===== src/rtl/lcd_hd44780_ctrl.sv =====
// HD44780 bus-cycle engine: turns each LCD-window store into a timed RS/DATA/EN sequence.
// Optional power-on init sequence is enabled with the LCD_INIT_EN macro.
module lcd_hd44780_ctrl #(
  parameter int unsigned T_SETUP     = 4,
  parameter int unsigned T_PW        = 12,
  parameter int unsigned T_HOLD      = 4,
  parameter int unsigned T_EXEC      = 1850,
  parameter int unsigned T_EXEC_LONG = 82000,
  parameter int unsigned T_POWERUP   = 750000
) (
  input  logic        i_clk,
  input  logic        i_reset,
  input  logic        i_wr_en,
  input  logic [31:0] i_wr_data,
  input  logic        i_stat_clr,
  output logic [31:0] o_status,
  output logic [7:0]  o_lcd_data,
  output logic        o_lcd_rs,
  output logic        o_lcd_rw,
  output logic        o_lcd_en,
  output logic        o_lcd_on
);

  function automatic int unsigned max2(input int unsigned a, input int unsigned b);
    return (a > b) ? a : b;
  endfunction

  localparam int unsigned T_MAX = max2(max2(max2(T_SETUP, T_PW), max2(T_HOLD, T_EXEC)),
                                       max2(T_EXEC_LONG, T_POWERUP));
  localparam int CW = $clog2(T_MAX) + 1;

  localparam logic [CW-1:0] CNT_SETUP     = CW'(T_SETUP - 1);
  localparam logic [CW-1:0] CNT_PW        = CW'(T_PW - 1);
  localparam logic [CW-1:0] CNT_HOLD      = CW'(T_HOLD - 1);
  localparam logic [CW-1:0] CNT_EXEC      = CW'(T_EXEC - 1);
  localparam logic [CW-1:0] CNT_EXEC_LONG = CW'(T_EXEC_LONG - 1);

  typedef enum logic [2:0] {
    ST_IDLE  = 3'd0,
    ST_SETUP = 3'd1,
    ST_PULSE = 3'd2,
    ST_HOLD  = 3'd3,
    ST_WAIT  = 3'd4
`ifdef LCD_INIT_EN
    , ST_INIT_WAIT = 3'd5
`endif
  } state_t;

`ifdef LCD_INIT_EN
  localparam state_t        RST_STATE = ST_INIT_WAIT;
  localparam logic [CW-1:0] RST_CNT   = CW'(T_POWERUP - 1);
`else
  localparam state_t        RST_STATE = ST_IDLE;
  localparam logic [CW-1:0] RST_CNT   = '0;
`endif

  state_t          state_q, state_d;
  logic [CW-1:0]   cnt_q, cnt_d;
  logic [7:0]      cur_byte_q, cur_byte_d;
  logic            cur_rs_q, cur_rs_d;
  logic            hold_vld_q, hold_vld_d;
  logic [7:0]      hold_byte_q, hold_byte_d;
  logic            hold_rs_q, hold_rs_d;
  logic            ovf_q, ovf_d;
  logic            lcd_on_q, lcd_on_d;
  logic            lcd_en_q, lcd_en_d;
  logic            busy;
  logic            init_pend;
  logic            long_wait;
  logic            wr_direct;
  logic            hold_free;
  logic            unused_wr_bits;

  assign unused_wr_bits = ^i_wr_data[30:9];

`ifdef LCD_INIT_EN
  logic [2:0] init_idx_q, init_idx_d;
  logic [7:0] init_byte;

  always_comb begin
    case (init_idx_q)
      3'd0:    init_byte = 8'h38;
      3'd1:    init_byte = 8'h0C;
      3'd2:    init_byte = 8'h01;
      default: init_byte = 8'h06;
    endcase
  end

  assign init_pend = (init_idx_q < 3'd4);
`else
  assign init_pend = 1'b0;
`endif

  // Clear/Home (and the undefined 0x00) need the long execution time.
  assign long_wait = !cur_rs_q && (cur_byte_q <= 8'h03);
  assign wr_direct = i_wr_en && (state_q == ST_IDLE) && !hold_vld_q && !init_pend;
  // In IDLE the hold entry is being drained this cycle, so it can take a new write.
  assign hold_free = !hold_vld_q || ((state_q == ST_IDLE) && !init_pend);

  always_ff @(posedge i_clk or negedge i_reset) begin
    if (!i_reset) begin
      state_q     <= RST_STATE;
      cnt_q       <= RST_CNT;
      cur_byte_q  <= '0;
      cur_rs_q    <= 1'b0;
      hold_vld_q  <= 1'b0;
      hold_byte_q <= '0;
      hold_rs_q   <= 1'b0;
      ovf_q       <= 1'b0;
      lcd_on_q    <= 1'b0;
      lcd_en_q    <= 1'b0;
`ifdef LCD_INIT_EN
      init_idx_q  <= '0;
`endif
    end else begin
      state_q     <= state_d;
      cnt_q       <= cnt_d;
      cur_byte_q  <= cur_byte_d;
      cur_rs_q    <= cur_rs_d;
      hold_vld_q  <= hold_vld_d;
      hold_byte_q <= hold_byte_d;
      hold_rs_q   <= hold_rs_d;
      ovf_q       <= ovf_d;
      lcd_on_q    <= lcd_on_d;
      lcd_en_q    <= lcd_en_d;
`ifdef LCD_INIT_EN
      init_idx_q  <= init_idx_d;
`endif
    end
  end

  always_comb begin
    state_d     = state_q;
    cnt_d       = (cnt_q == '0) ? '0 : cnt_q - 1'b1;
    cur_byte_d  = cur_byte_q;
    cur_rs_d    = cur_rs_q;
    hold_vld_d  = hold_vld_q;
    hold_byte_d = hold_byte_q;
    hold_rs_d   = hold_rs_q;
    ovf_d       = ovf_q;
    lcd_on_d    = lcd_on_q;
`ifdef LCD_INIT_EN
    init_idx_d  = init_idx_q;
`endif

    case (state_q)
      ST_IDLE: begin
`ifdef LCD_INIT_EN
        if (init_pend) begin
          cur_byte_d = init_byte;
          cur_rs_d   = 1'b0;
          init_idx_d = init_idx_q + 3'd1;
          state_d    = ST_SETUP;
          cnt_d      = CNT_SETUP;
        end else
`endif
        if (hold_vld_q) begin
          cur_byte_d = hold_byte_q;
          cur_rs_d   = hold_rs_q;
          hold_vld_d = 1'b0;
          state_d    = ST_SETUP;
          cnt_d      = CNT_SETUP;
        end else if (wr_direct) begin
          cur_byte_d = i_wr_data[7:0];
          cur_rs_d   = i_wr_data[8];
          state_d    = ST_SETUP;
          cnt_d      = CNT_SETUP;
        end
      end
      ST_SETUP: begin
        if (cnt_q == '0) begin
          state_d = ST_PULSE;
          cnt_d   = CNT_PW;
        end
      end
      ST_PULSE: begin
        if (cnt_q == '0) begin
          state_d = ST_HOLD;
          cnt_d   = CNT_HOLD;
        end
      end
      ST_HOLD: begin
        if (cnt_q == '0) begin
          state_d = ST_WAIT;
          cnt_d   = long_wait ? CNT_EXEC_LONG : CNT_EXEC;
        end
      end
      ST_WAIT: begin
        if (cnt_q == '0) begin
          state_d = ST_IDLE;
          cnt_d   = '0;
        end
      end
`ifdef LCD_INIT_EN
      ST_INIT_WAIT: begin
        if (cnt_q == '0) begin
          state_d = ST_IDLE;
          cnt_d   = '0;
        end
      end
`endif
      default: begin
        state_d = ST_IDLE;
        cnt_d   = '0;
      end
    endcase

    // Clear first so a simultaneous drop leaves the flag set.
    if (i_stat_clr) ovf_d = 1'b0;

    if (i_wr_en) begin
      lcd_on_d = i_wr_data[31];
      if (!wr_direct) begin
        if (hold_free) begin
          hold_vld_d  = 1'b1;
          hold_byte_d = i_wr_data[7:0];
          hold_rs_d   = i_wr_data[8];
        end else begin
          ovf_d = 1'b1;
        end
      end
    end
  end

  always_comb begin
    lcd_en_d = (state_d == ST_PULSE);
    busy     = (state_q != ST_IDLE) || hold_vld_q || init_pend;
  end

  assign o_status   = {30'b0, ovf_q, busy};
  assign o_lcd_data = cur_byte_q;
  assign o_lcd_rs   = cur_rs_q;
  assign o_lcd_rw   = 1'b0;
  assign o_lcd_en   = lcd_en_q;
  assign o_lcd_on   = lcd_on_q;

endmodule


===== config.mk =====
export PLATFORM = asap7
export DESIGN_NAME = lcd_hd44780_ctrl
export DESIGN_NICKNAME = d
export VERILOG_FILES = /design/src/rtl/lcd_hd44780_ctrl.sv
export SDC_FILE = /design/constraint.sdc
export NUM_CORES = 1
export LEC_CHECK = 0
export BUFFER_PORTS_ARGS = -buffer_cell BUFx3_ASAP7_75t_R
export CELL_PAD_IN_SITES_DETAIL_PLACEMENT = 1
export CELL_PAD_IN_SITES_GLOBAL_PLACEMENT = 1
export CORE_MARGIN = 1
export CORE_UTILIZATION = 42
export CORNER = WC
export CTS_CLUSTER_DIAMETER = 25
export DETAILED_ROUTE_END_ITERATION = 7
export PLACE_DENSITY = 0.81
export REMOVE_ABC_BUFFERS = 1
export SYNTH_ARGS = -nofsm -noshare
export SYNTH_HDL_FRONTEND = slang
export SYNTH_SLANG_ARGS = --single-unit

===== constraint.sdc =====
# times in ps, capacitances in fF
create_clock -name i_clk -period 490 [get_ports i_clk]
set_input_delay 0 -clock i_clk [delete_from_list [all_inputs] [get_ports i_clk]]
set_output_delay 0 -clock i_clk [all_outputs]
set_load 0.5 [all_outputs]

==> flow_metrics.tcl, run 1 <==
set metrics [dict create \
    arrival_ps 510 \
    yosys.area.top_type_share_pct 45.7 \
    cts_tree "done" \
    dp_slack_ps 47.7 \
    postSynthAreaPerCell_um2 0.142 \
    vias 2675 \
    power.density_nw_per_um2 8660 \
    clkTransAtPathRegs_ps 62 \
    startpoint_type "flop" \
    drt_iter0_markers 32 \
    hp-start "i_wr_data[2]" \
    worstSetupEndpointType "flop" \
    ys.flop_type "DFFASRHQNx1" \
    place_area_um2 42.8 \
    power_leakage_nw 444 \
    reg2reg_slack_ps 37 \
    cts-root-buf "BUFx2" \
    yosys_warnings 1 \
    ys_seq_area_share_pct 45.7 \
    hpwl_um 551 \
    wirelength_um 794 \
    drc 0 \
    synth_area_leaders "DFFASRHQNx1 46%, BUFx2 7.3%, AOI21x1 4.6%" \
    drv_slew 0 \
    core_um2 89.8 \
    finClkSkew_ps 8.73 \
    fp-row-count 35 \
    period_minus_slack_ps 453 \
    synth-seq-cells 46 \
    syn_area_um2 38.2 \
    synthDistinctLibCells 31 \
    grt_max_degree 47 \
    die-area_um2 133 \
    reg2regPathDepth 7 \
    path_max_fanout 14 \
    fp.dieW_um 11.5 \
    h-tree-depth 2 \
    setup_viol 0 \
    hold_path_end "o_lcd_data[2]$_DFFE_PN0P_" \
    vias_per_cell 5.92 \
    run_status "finished, final reports clean" \
    critPathKind "flop to flop" \
    worstHoldPathCells 4 \
    initial_utilization_pct 42.5 \
    finalHoldViolCount 0 \
    async_reset_ff_share_pct 100 \
    power_w 0.000402 \
    period_share_pct 92.4 \
    drive_gt1_share_pct 37.4 \
    postRouteAntennaNets 0 \
    synth_top_area_cell "DFFASRHQNx1" \
    cts_inserted_buffers 5 \
    grt_pass1_vias 2675 \
    fillers 634 \
    worstSkewPairLatency_ps 83 \
    setup_tns_ps 0 \
    grt-ovfl-total 0 \
    r2r_end "hold_rs_q$_DFFE_PN0P_" \
    place_congestion 0.520 \
    areaGrowthSynthToFinish_pct 21.6 \
    firstDrtPassIters 3 \
    stdcell_area_um2 46.4 \
    cts_sinks 46 \
    ios 80 \
    fin_ws_ps 37.4 \
    num_antenna_cells 0 \
    fp.dieH_um 11.5 \
    cap_violations 0 \
    max_slew_margin_pct 57.4 \
    rsz0062_at_grt "false" \
    io_buffers 26 \
    post_cts.repair.setup_buffers 0 \
    r2r_start "state_q[0]$_DFF_PN0_" \
    num-nets-final 418 \
    cts_buffer_depth 2 \
    grt_usage_pct 7.36 \
    postSynthCellCount 269 \
    hp-class "input pin to flop" \
    routedWlPerCell_um 1.76 \
    max_slew.worst_pin.slew_ps 136 \
    cp.required_ps 548 \
    max_freq_mhz 2210 \
    ir_worst_vdd_mv 2.14 \
    grt_pass1_wl_um 1280 \
]
-- synthesized netlist by cell type (all sizes together) (2+ instances only) --
cell       count
OR3            4
XOR2           6
AND4          10
BUF           47
NOR2          10
DFFASRHQN     46
NAND2         18
INV           20
AOI21         15
OA211         11
OA21           8
XNOR2          6
AND5           2
AND3          19
OR2            5
AND2          11
OAI21          4
AO21          20
-- cell usage in the layout (no fill, tap or decap), types with 2 or more instances in the layout --
cell type | netlist | routed
DFFASRHQNx1 | 46 | 46
NAND2x2 | 2 | 2
OR3x1 | 3 | 3
AND2x2 | 11 | 11
XNOR2x2 | 6 | 6
OA21x2 | 8 | 8
BUFx3 | 6 | 26
AND3x1 | 19 | 19
NOR2x1 | 10 | 10
XOR2x2 | 6 | 6
BUFx2 | 38 | 58
AOI21x1 | 15 | 15
OAI21x1 | 4 | 4
AND4x1 | 9 | 9
INVx1 | 20 | 20
AO21x2 | 4 | 4
AO21x1 | 16 | 16
NAND2x1 | 16 | 16
TIELOx1 | 1 | 31
TIEHIx1 | 1 | 46
AND5x1 | 2 | 2
OA211x2 | 11 | 11
OR2x2 | 5 | 5
-- cell families (layout without fill, tap and decap cells) --
kind of cell / count (synthesis) / after routing / synth area share [%]
and+or+nand+nor: 80 / 80 / 19.3
buffers and inverters: 67 / 105 / 12.1
AOI/OAI and AO/OA: 61 / 61 / 17.3
DFF: 46 / 46 / 45.7
xor gates and xnor gates: 12 / 12 / 5.04
other: 2 / 77 / 0.229
adders and majority gates: 1 / 1 / 0.344
-- worst max-delay path, cell delays in order, from the launching register on --
cell	delay, ps
DFFASRHQNx1	105
BUFx2	50
AND3x1	58
XNOR2x2	64
AND2x2	63
NOR2x1	26
AO21x1	29
BUFx2	27
-- routing by layer --
metal	up-vias	track usage, %	wire length (µm)
M2	1501	14.7	281
M1	1013	-	-
M7	-	0	0
M3	119	16.4	434
M6	0	0	0
M4	42	2.51	49
M5	0	2.07	29
-- area by class of cell --
class                           instances  area [µm²]  area share (%)
Timing Repair Buffer                   78        6.14            13.2
Inverter                               20       0.875            1.89
Sequential cell                        46        17.4            37.6
Multi-Input combinational cell        154        16.0            34.6
Tap cell                               70        2.04            4.40
Tie cell                               77        3.37            7.26
Clock buffer                            7       0.510            1.10
-- state kept, by name, summed over array words and instances (netlist names), 3 cells and up --
name / count
hold_byte_q: 8
cnt_q: 21
state_q: 3
o_lcd_data: 8
-- worst max path at each step --
stage | cells past startpoint | slack (ps) | from | to
2_1_floorplan | 5 | 9 | cnt_q[0]$_DFF_PN0_ | cnt_q[5]$_DFF_PN0_
3_3_place_gp | 5 | 49 | cnt_q[9]$_DFF_PN0_ | cnt_q[5]$_DFF_PN0_
3_5_place_dp | 5 | 48 | cnt_q[9]$_DFF_PN0_ | cnt_q[5]$_DFF_PN0_
4_1_cts | 5 | 40 | cnt_q[12]$_DFF_PN0_ | cnt_q[5]$_DFF_PN0_
5_1_grt | 5 | 21 | cnt_q[12]$_DFF_PN0_ | cnt_q[5]$_DFF_PN0_
6_report | 7 | 37 | state_q[0]$_DFF_PN0_ | hold_rs_q$_DFFE_PN0P_
-- per-stage QoR --
step	util, %	hold WS [ps]	instances
global route	51.7	0.381	452
global placement	47.6	35.9	403
floorplan	-	-28.2	297
detailed placement	47.6	36.3	403
finish	51.7	6.93	452
CTS	51.5	2.52	450
-- where the power goes --
part           switching, W  internal, W
clock network     0.0000266    0.0000113
logic             0.0000888     0.000114
registers         0.0000300     0.000131
-- what timing repair did --
action,in CTS,in global routing
setup endpoints to repair,0,0
hold endpoints to repair,67,7
hold buffers,40,2
(Power assumes the default switching activity.)
==> inputs of run 2 (changes only) <==
CORE_UTILIZATION = 36   (was 42)
PLACE_DENSITY = 0.72   (was 0.81)
RECOVER_POWER = 100   (was unset)
clock period = 450 ps   (was 490 ps; I/O delays follow)
==> run 2 against run 1 <==
Against the previous run:
- hold slack worse by 2.0 ps
- utilization is 5.8 points lower
- routed wire length decreased by 6.4%
- sequential power is 6% higher
- critical endpoint is now cnt_q[13]$_DFF_PN0_
==> flow_metrics.tcl, run 2 (same netlist as run 1, synthesis figures left out) <==
set metrics [dict create \
    top_register "cnt_q" \
    layout_commonest_cell "BUFx2" \
    period_minus_slack_ps 427 \
    clkTransAtPathRegs_ps 68 \
    num-nets-final 427 \
    finalHoldViolCount 0 \
    grt_max_degree 47 \
    grt-ovfl-total 0 \
    fp.dieW_um 12.3 \
    cts_tree "done" \
    critPathKind "flop to flop" \
    path_max_fanout 6 \
    cts_sinks 46 \
    power_leakage_nw 447 \
    mostFrequentLayoutCells "81 x BUFx2, 46 x DFFASRHQNx1, 46 x TIEHIx1" \
    m3WireLength_um 369 \
    routedWlPerCell_um 1.59 \
    firstDrtPassIters 4 \
    setup_viol 0 \
    grt_usage_pct 6.20 \
    max_slew_margin_pct 2.05 \
    layout.cells.non_filler 466 \
    finClkSkew_ps 9.08 \
    wl_m4_um 59 \
    rsz0062_at_grt "false" \
    post_cts.repair.setup_buffers 0 \
    hpwl_um 525 \
    grt_pass1_wl_um 1240 \
    drv_slew 0 \
    place_inst 418 \
    initial_utilization_pct 37.2 \
    max_slew.worst_pin.slew_ps 313 \
    ir_worst_vdd_mv 2.76 \
    die-area_um2 151 \
    grt_pass1_vias 2682 \
    vias_per_cell 5.79 \
    worstSkewPairLatency_ps 85 \
    worstSetupEndpointType "flop" \
    io_buffers 26 \
    cts-root-buf "BUFx2" \
    ios 80 \
    startpoint_type "flop" \
    wl_m2_um 280 \
    fp-row-count 37 \
    largest_reg_flops 21 \
    core_um2 102 \
    stdcell_area_um2 47.0 \
    h-tree-depth 2 \
    vias 2697 \
    place_congestion 0.547 \
    cap_violations 0 \
    run_status "finished, final reports clean" \
    cts_inserted_buffers 5 \
    max_freq_mhz 2340 \
    whs_ps 4.95 \
    period_share_pct 94.9 \
    fp.dieH_um 12.3 \
    place_area_um2 43.7 \
    arrival_ps 488 \
    drc 0 \
    drive_gt1_share_pct 39.0 \
    cts_buffer_depth 2 \
    postRouteAntennaNets 0 \
    cp.required_ps 511 \
    drt_iter0_markers 47 \
    areaGrowthSynthToFinish_pct 23.1 \
    wirelength_um 743 \
    num_antenna_cells 0 \
    hp-class "input pin to flop" \
    power.density_nw_per_um2 9370 \
    power_w 0.000440 \
]
-- run 2: path summary, 6_finish.rpt --
check	endpoint	cells past startpoint	startpoint	slack, ps
max	cnt_q[13]$_DFF_PN0_	6	cnt_q[10]$_DFF_PN0_	23
min	o_lcd_on$_DFFE_PN0P_	5	i_wr_en	5
max reg2reg	cnt_q[13]$_DFF_PN0_	6	cnt_q[10]$_DFF_PN0_	23
min reg2reg	o_lcd_data[1]$_DFFE_PN0P_	1	o_lcd_data[1]$_DFFE_PN0P_	82
max in group asynchronous	hold_byte_q[2]$_DFFE_PN0P_	6	i_reset	291
min in group asynchronous	cnt_q[4]$_DFF_PN0_	6	i_reset	78
-- run 2: final cells by class --
type                       count  area (µm²)
inverter                      20       0.875
tap                           74        2.16
tie                           77        3.37
fill                         730        55.5
multi-input combinational    154        16.0
clock buffer                   6       0.437
sequential                    46        17.4
clock inverter                 2       0.160
timing repair buffer          87        6.52
-- run 2: timing repair --
item	in CTS	in global routing
hold buffers	40	0
endpoints found under the hold margin	67	0
setup endpoints to repair	1	0
-- run 2: critical path, stage by stage (launching register included) --
cell and delay (ps):
DFFASRHQNx1 112, AND3x1 53, AND4x1 70, BUFx2 55, NAND2x1 27, XOR2x2 54, AND2x2 29
-- run 2: through the flow --
step | setup slack (ps) | utilization (%) | TNS (ps)
after detailed placement | 6.57 | 42.6 | 0
final | 22.9 | 45.8 | 0
after floorplan | -30.6 | - | -252
after global placement | 15.0 | 42.6 | 0
after CTS | 21.0 | 46.1 | 0
after global routing | 3.55 | 45.8 | 0
-- run 2: report_power, final --
| group | total [W] | switching (W) | leakage, nW | internal (W) |
|---|---|---|---|---|
| Sequential | 0.000171 | 0.0000285 | 106 | 0.000142 |
| Clock | 0.0000444 | 0.0000320 | 8.13 | 0.0000125 |
| Combinational | 0.000225 | 0.0000986 | 333 | 0.000126 |
| Total | 0.000440 | 0.000159 | 447 | 0.000281 |
-- run 2: metal layers --
| metal | vias up | part of all wire (%) | global-route usage, % |
|---|---|---|---|
| M1 | 1032 | - | - |
| M2 | 1508 | 38 | 13.5 |
| M3 | 119 | 50 | 12.3 |
| M4 | 38 | 7.9 | 2.42 |
| M5 | 0 | 4.6 | 2.12 |
| M6 | 0 | 0 | 0 |
| M7 | - | 0 | 0 |
==> inputs of run 3 (changes only) <==
clock period = 530 ps   (was 450 ps; I/O delays follow)
==> run 3 against run 2 <==
Against the previous run:
- critical path depth fell by 1
- global-route usage fell by 0.073 points
- clock power fell by 10%
- total power fell by 16%
- sequential power fell by 11%
- worst setup slack improved by 29 ps
- die area did not move
- routed wire length rose by 0.40%
- sequential cell count did not move
- non-clock buffer count fell by 14
- highest routed layer unchanged
==> flow_metrics.tcl, run 3 (same netlist as run 1, synthesis figures left out) <==
set metrics [dict create \
    p_comb_share_pct 48.2 \
    fp.dieH_um 12.3 \
    grt_usage_pct 6.12 \
    run_status "finished, final reports clean" \
    top_register "cnt_q" \
    post_cts.repair.setup_buffers 0 \
    drv_slew 0 \
    ios 80 \
    grt_pass1_vias 2667 \
    setup_tns_ps 0 \
    die-area_um2 151 \
    vias 2677 \
    max_slew.worst_pin.slew_ps 307 \
    cts-root-buf "BUFx2" \
    clkPwrFrac_pct 10.8 \
    swShare_pct 35.9 \
    max_slew_margin_pct 4.05 \
    crit_family "simple AND/OR/NAND/NOR gates" \
    num_antenna_cells 0 \
    layout_commonest_cell "BUFx2" \
    power_w 0.000370 \
    fp.dieW_um 12.3 \
    cts_inserted_buffers 5 \
    p_sw_w 0.000133 \
    drive_gt1_share_pct 36.2 \
    period_minus_slack_ps 478 \
    mostFrequentLayoutCells "66 x BUFx2, 46 x DFFASRHQNx1, 46 x TIEHIx1" \
    power.density_nw_per_um2 8050 \
    path_cells "AND3x1, AND5x1, NAND2x1, OR4x1, NAND2x2" \
    cts_buffer_depth 2 \
    layout.cells.non_filler 452 \
    place_inst 403 \
    cp.required_ps 583 \
    firstDrtPassIters 2 \
    grt_max_degree 47 \
    m3WireLength_um 373 \
    clkTransAtPathRegs_ps 64 \
    internal_power_w 0.000237 \
    arrival_ps 532 \
    postRouteAntennaNets 0 \
    setup_viol 0 \
    rsz0062_at_grt "false" \
    areaGrowthSynthToFinish_pct 20.5 \
    wl_m2_um 277 \
    drt_iter0_markers 74 \
    seq_power_share_pct 41.1 \
    path_max_fanout 7 \
    finClkSkew_ps 8.84 \
    cap_violations 0 \
    core_um2 102 \
    whs_ps 7.25 \
    initial_utilization_pct 37.2 \
    num-nets-final 413 \
    startpoint_type "flop" \
    io_buffers 26 \
    worstSkewPairLatency_ps 84 \
    routedWlPerCell_um 1.65 \
    grt-ovfl-total 0 \
    fin_ws_ps 51.6 \
    drc 0 \
    grt_pass1_wl_um 1210 \
    path_buf_inv 0 \
    worstSetupEndpointType "flop" \
    dp_slack_ps 69.6 \
    hpwl_um 515 \
    vias_per_cell 5.92 \
    wirelength_um 746 \
    slowest_delay_ps 116 \
    hp-class "input pin to flop" \
    fp-row-count 37 \
    power_leakage_nw 431 \
    ir_worst_vdd_mv 2.44 \
    max_freq_mhz 2090 \
    place_congestion 0.516 \
    period_share_pct 90.3 \
    finalHoldViolCount 0 \
    h-tree-depth 2 \
    largest_reg_flops 21 \
    cpMaxStageDelayCell "DFFASRHQNx1" \
    cts_sinks 46 \
    critPathKind "flop to flop" \
    cts_tree "done" \
    wl_m4_um 57 \
]
run 3: cell count changes in the layout (fill, tap and decap cells not counted), sizes merged:
cell and delta:
BUF -14
run 3: layer usage:
metal / vias to the layer above / share of wire, % / track usage, %
M5: 0 / 5.2 / 2.50
M4: 40 / 7.6 / 2.39
M1: 1004 / - / -
M2: 1516 / 37 / 12.7
M7: - / 0 / 0
M3: 117 / 50 / 12.4
M6: 0 / 0 / 0
run 3: repair_timing:
action / CTS / global route
hold buffers: 39 / 2
setup endpoints to repair: 0 / 0
hold endpoints to repair: 67 / 2
run 3: stage by stage:
| stage | instance area (µm²) | utilization [%] |
|---|---|---|
| finish | 46.0 | 44.9 |
| global route | 46.0 | 44.9 |
| CTS | 46.2 | 45.1 |
| detailed placement | 42.6 | 41.6 |
| global placement | 42.6 | 41.6 |
| floorplan | 37.7 | - |
run 3: worst paths after layout:
check	startpoint	endpoint	slack, ps	depth (start not counted)
setup / recovery	cnt_q[12]$_DFF_PN0_	cnt_q[5]$_DFF_PN0_	52	5
hold / removal	i_wr_en	o_lcd_on$_DFFE_PN0P_	7	5
setup reg to reg	cnt_q[12]$_DFF_PN0_	cnt_q[5]$_DFF_PN0_	52	5
hold reg to reg	o_lcd_data[1]$_DFFE_PN0P_	o_lcd_data[1]$_DFFE_PN0P_	82	1
max in group asynchronous	i_reset	cnt_q[16]$_DFF_PN0_	391	5
min in group asynchronous	i_reset	cnt_q[8]$_DFF_PN0_	70	5
run 3: power groups by stage:
stage	clock network (W)	logic, W	registers (W)
6_report	0.0000398	0.000178	0.000152
5_1_grt	0.0000430	0.000188	0.000155
4_1_cts	0.0000407	0.000183	0.000152
3_5_place_dp	0	0.000168	0.000155
3_3_place_gp	0	0.000166	0.000153
2_1_floorplan	0	0.000132	0.000153
run 3: area by class of cell:
class                   instances  area (µm²)
fillers                       706        56.5
inverters                      20       0.875
repair buffers                 73        5.50
clock inverters                 2       0.146
well taps                      74        2.16
clock buffers                   6       0.539
tie cells                      77        3.37
flip-flops and latches         46        17.4
multi-input cells             154        16.0
run 3: worst reg2reg max path: cells and delay by family (launching register included):
kind	cells	stage delay, ps
simple gates	5	334
flops	1	116
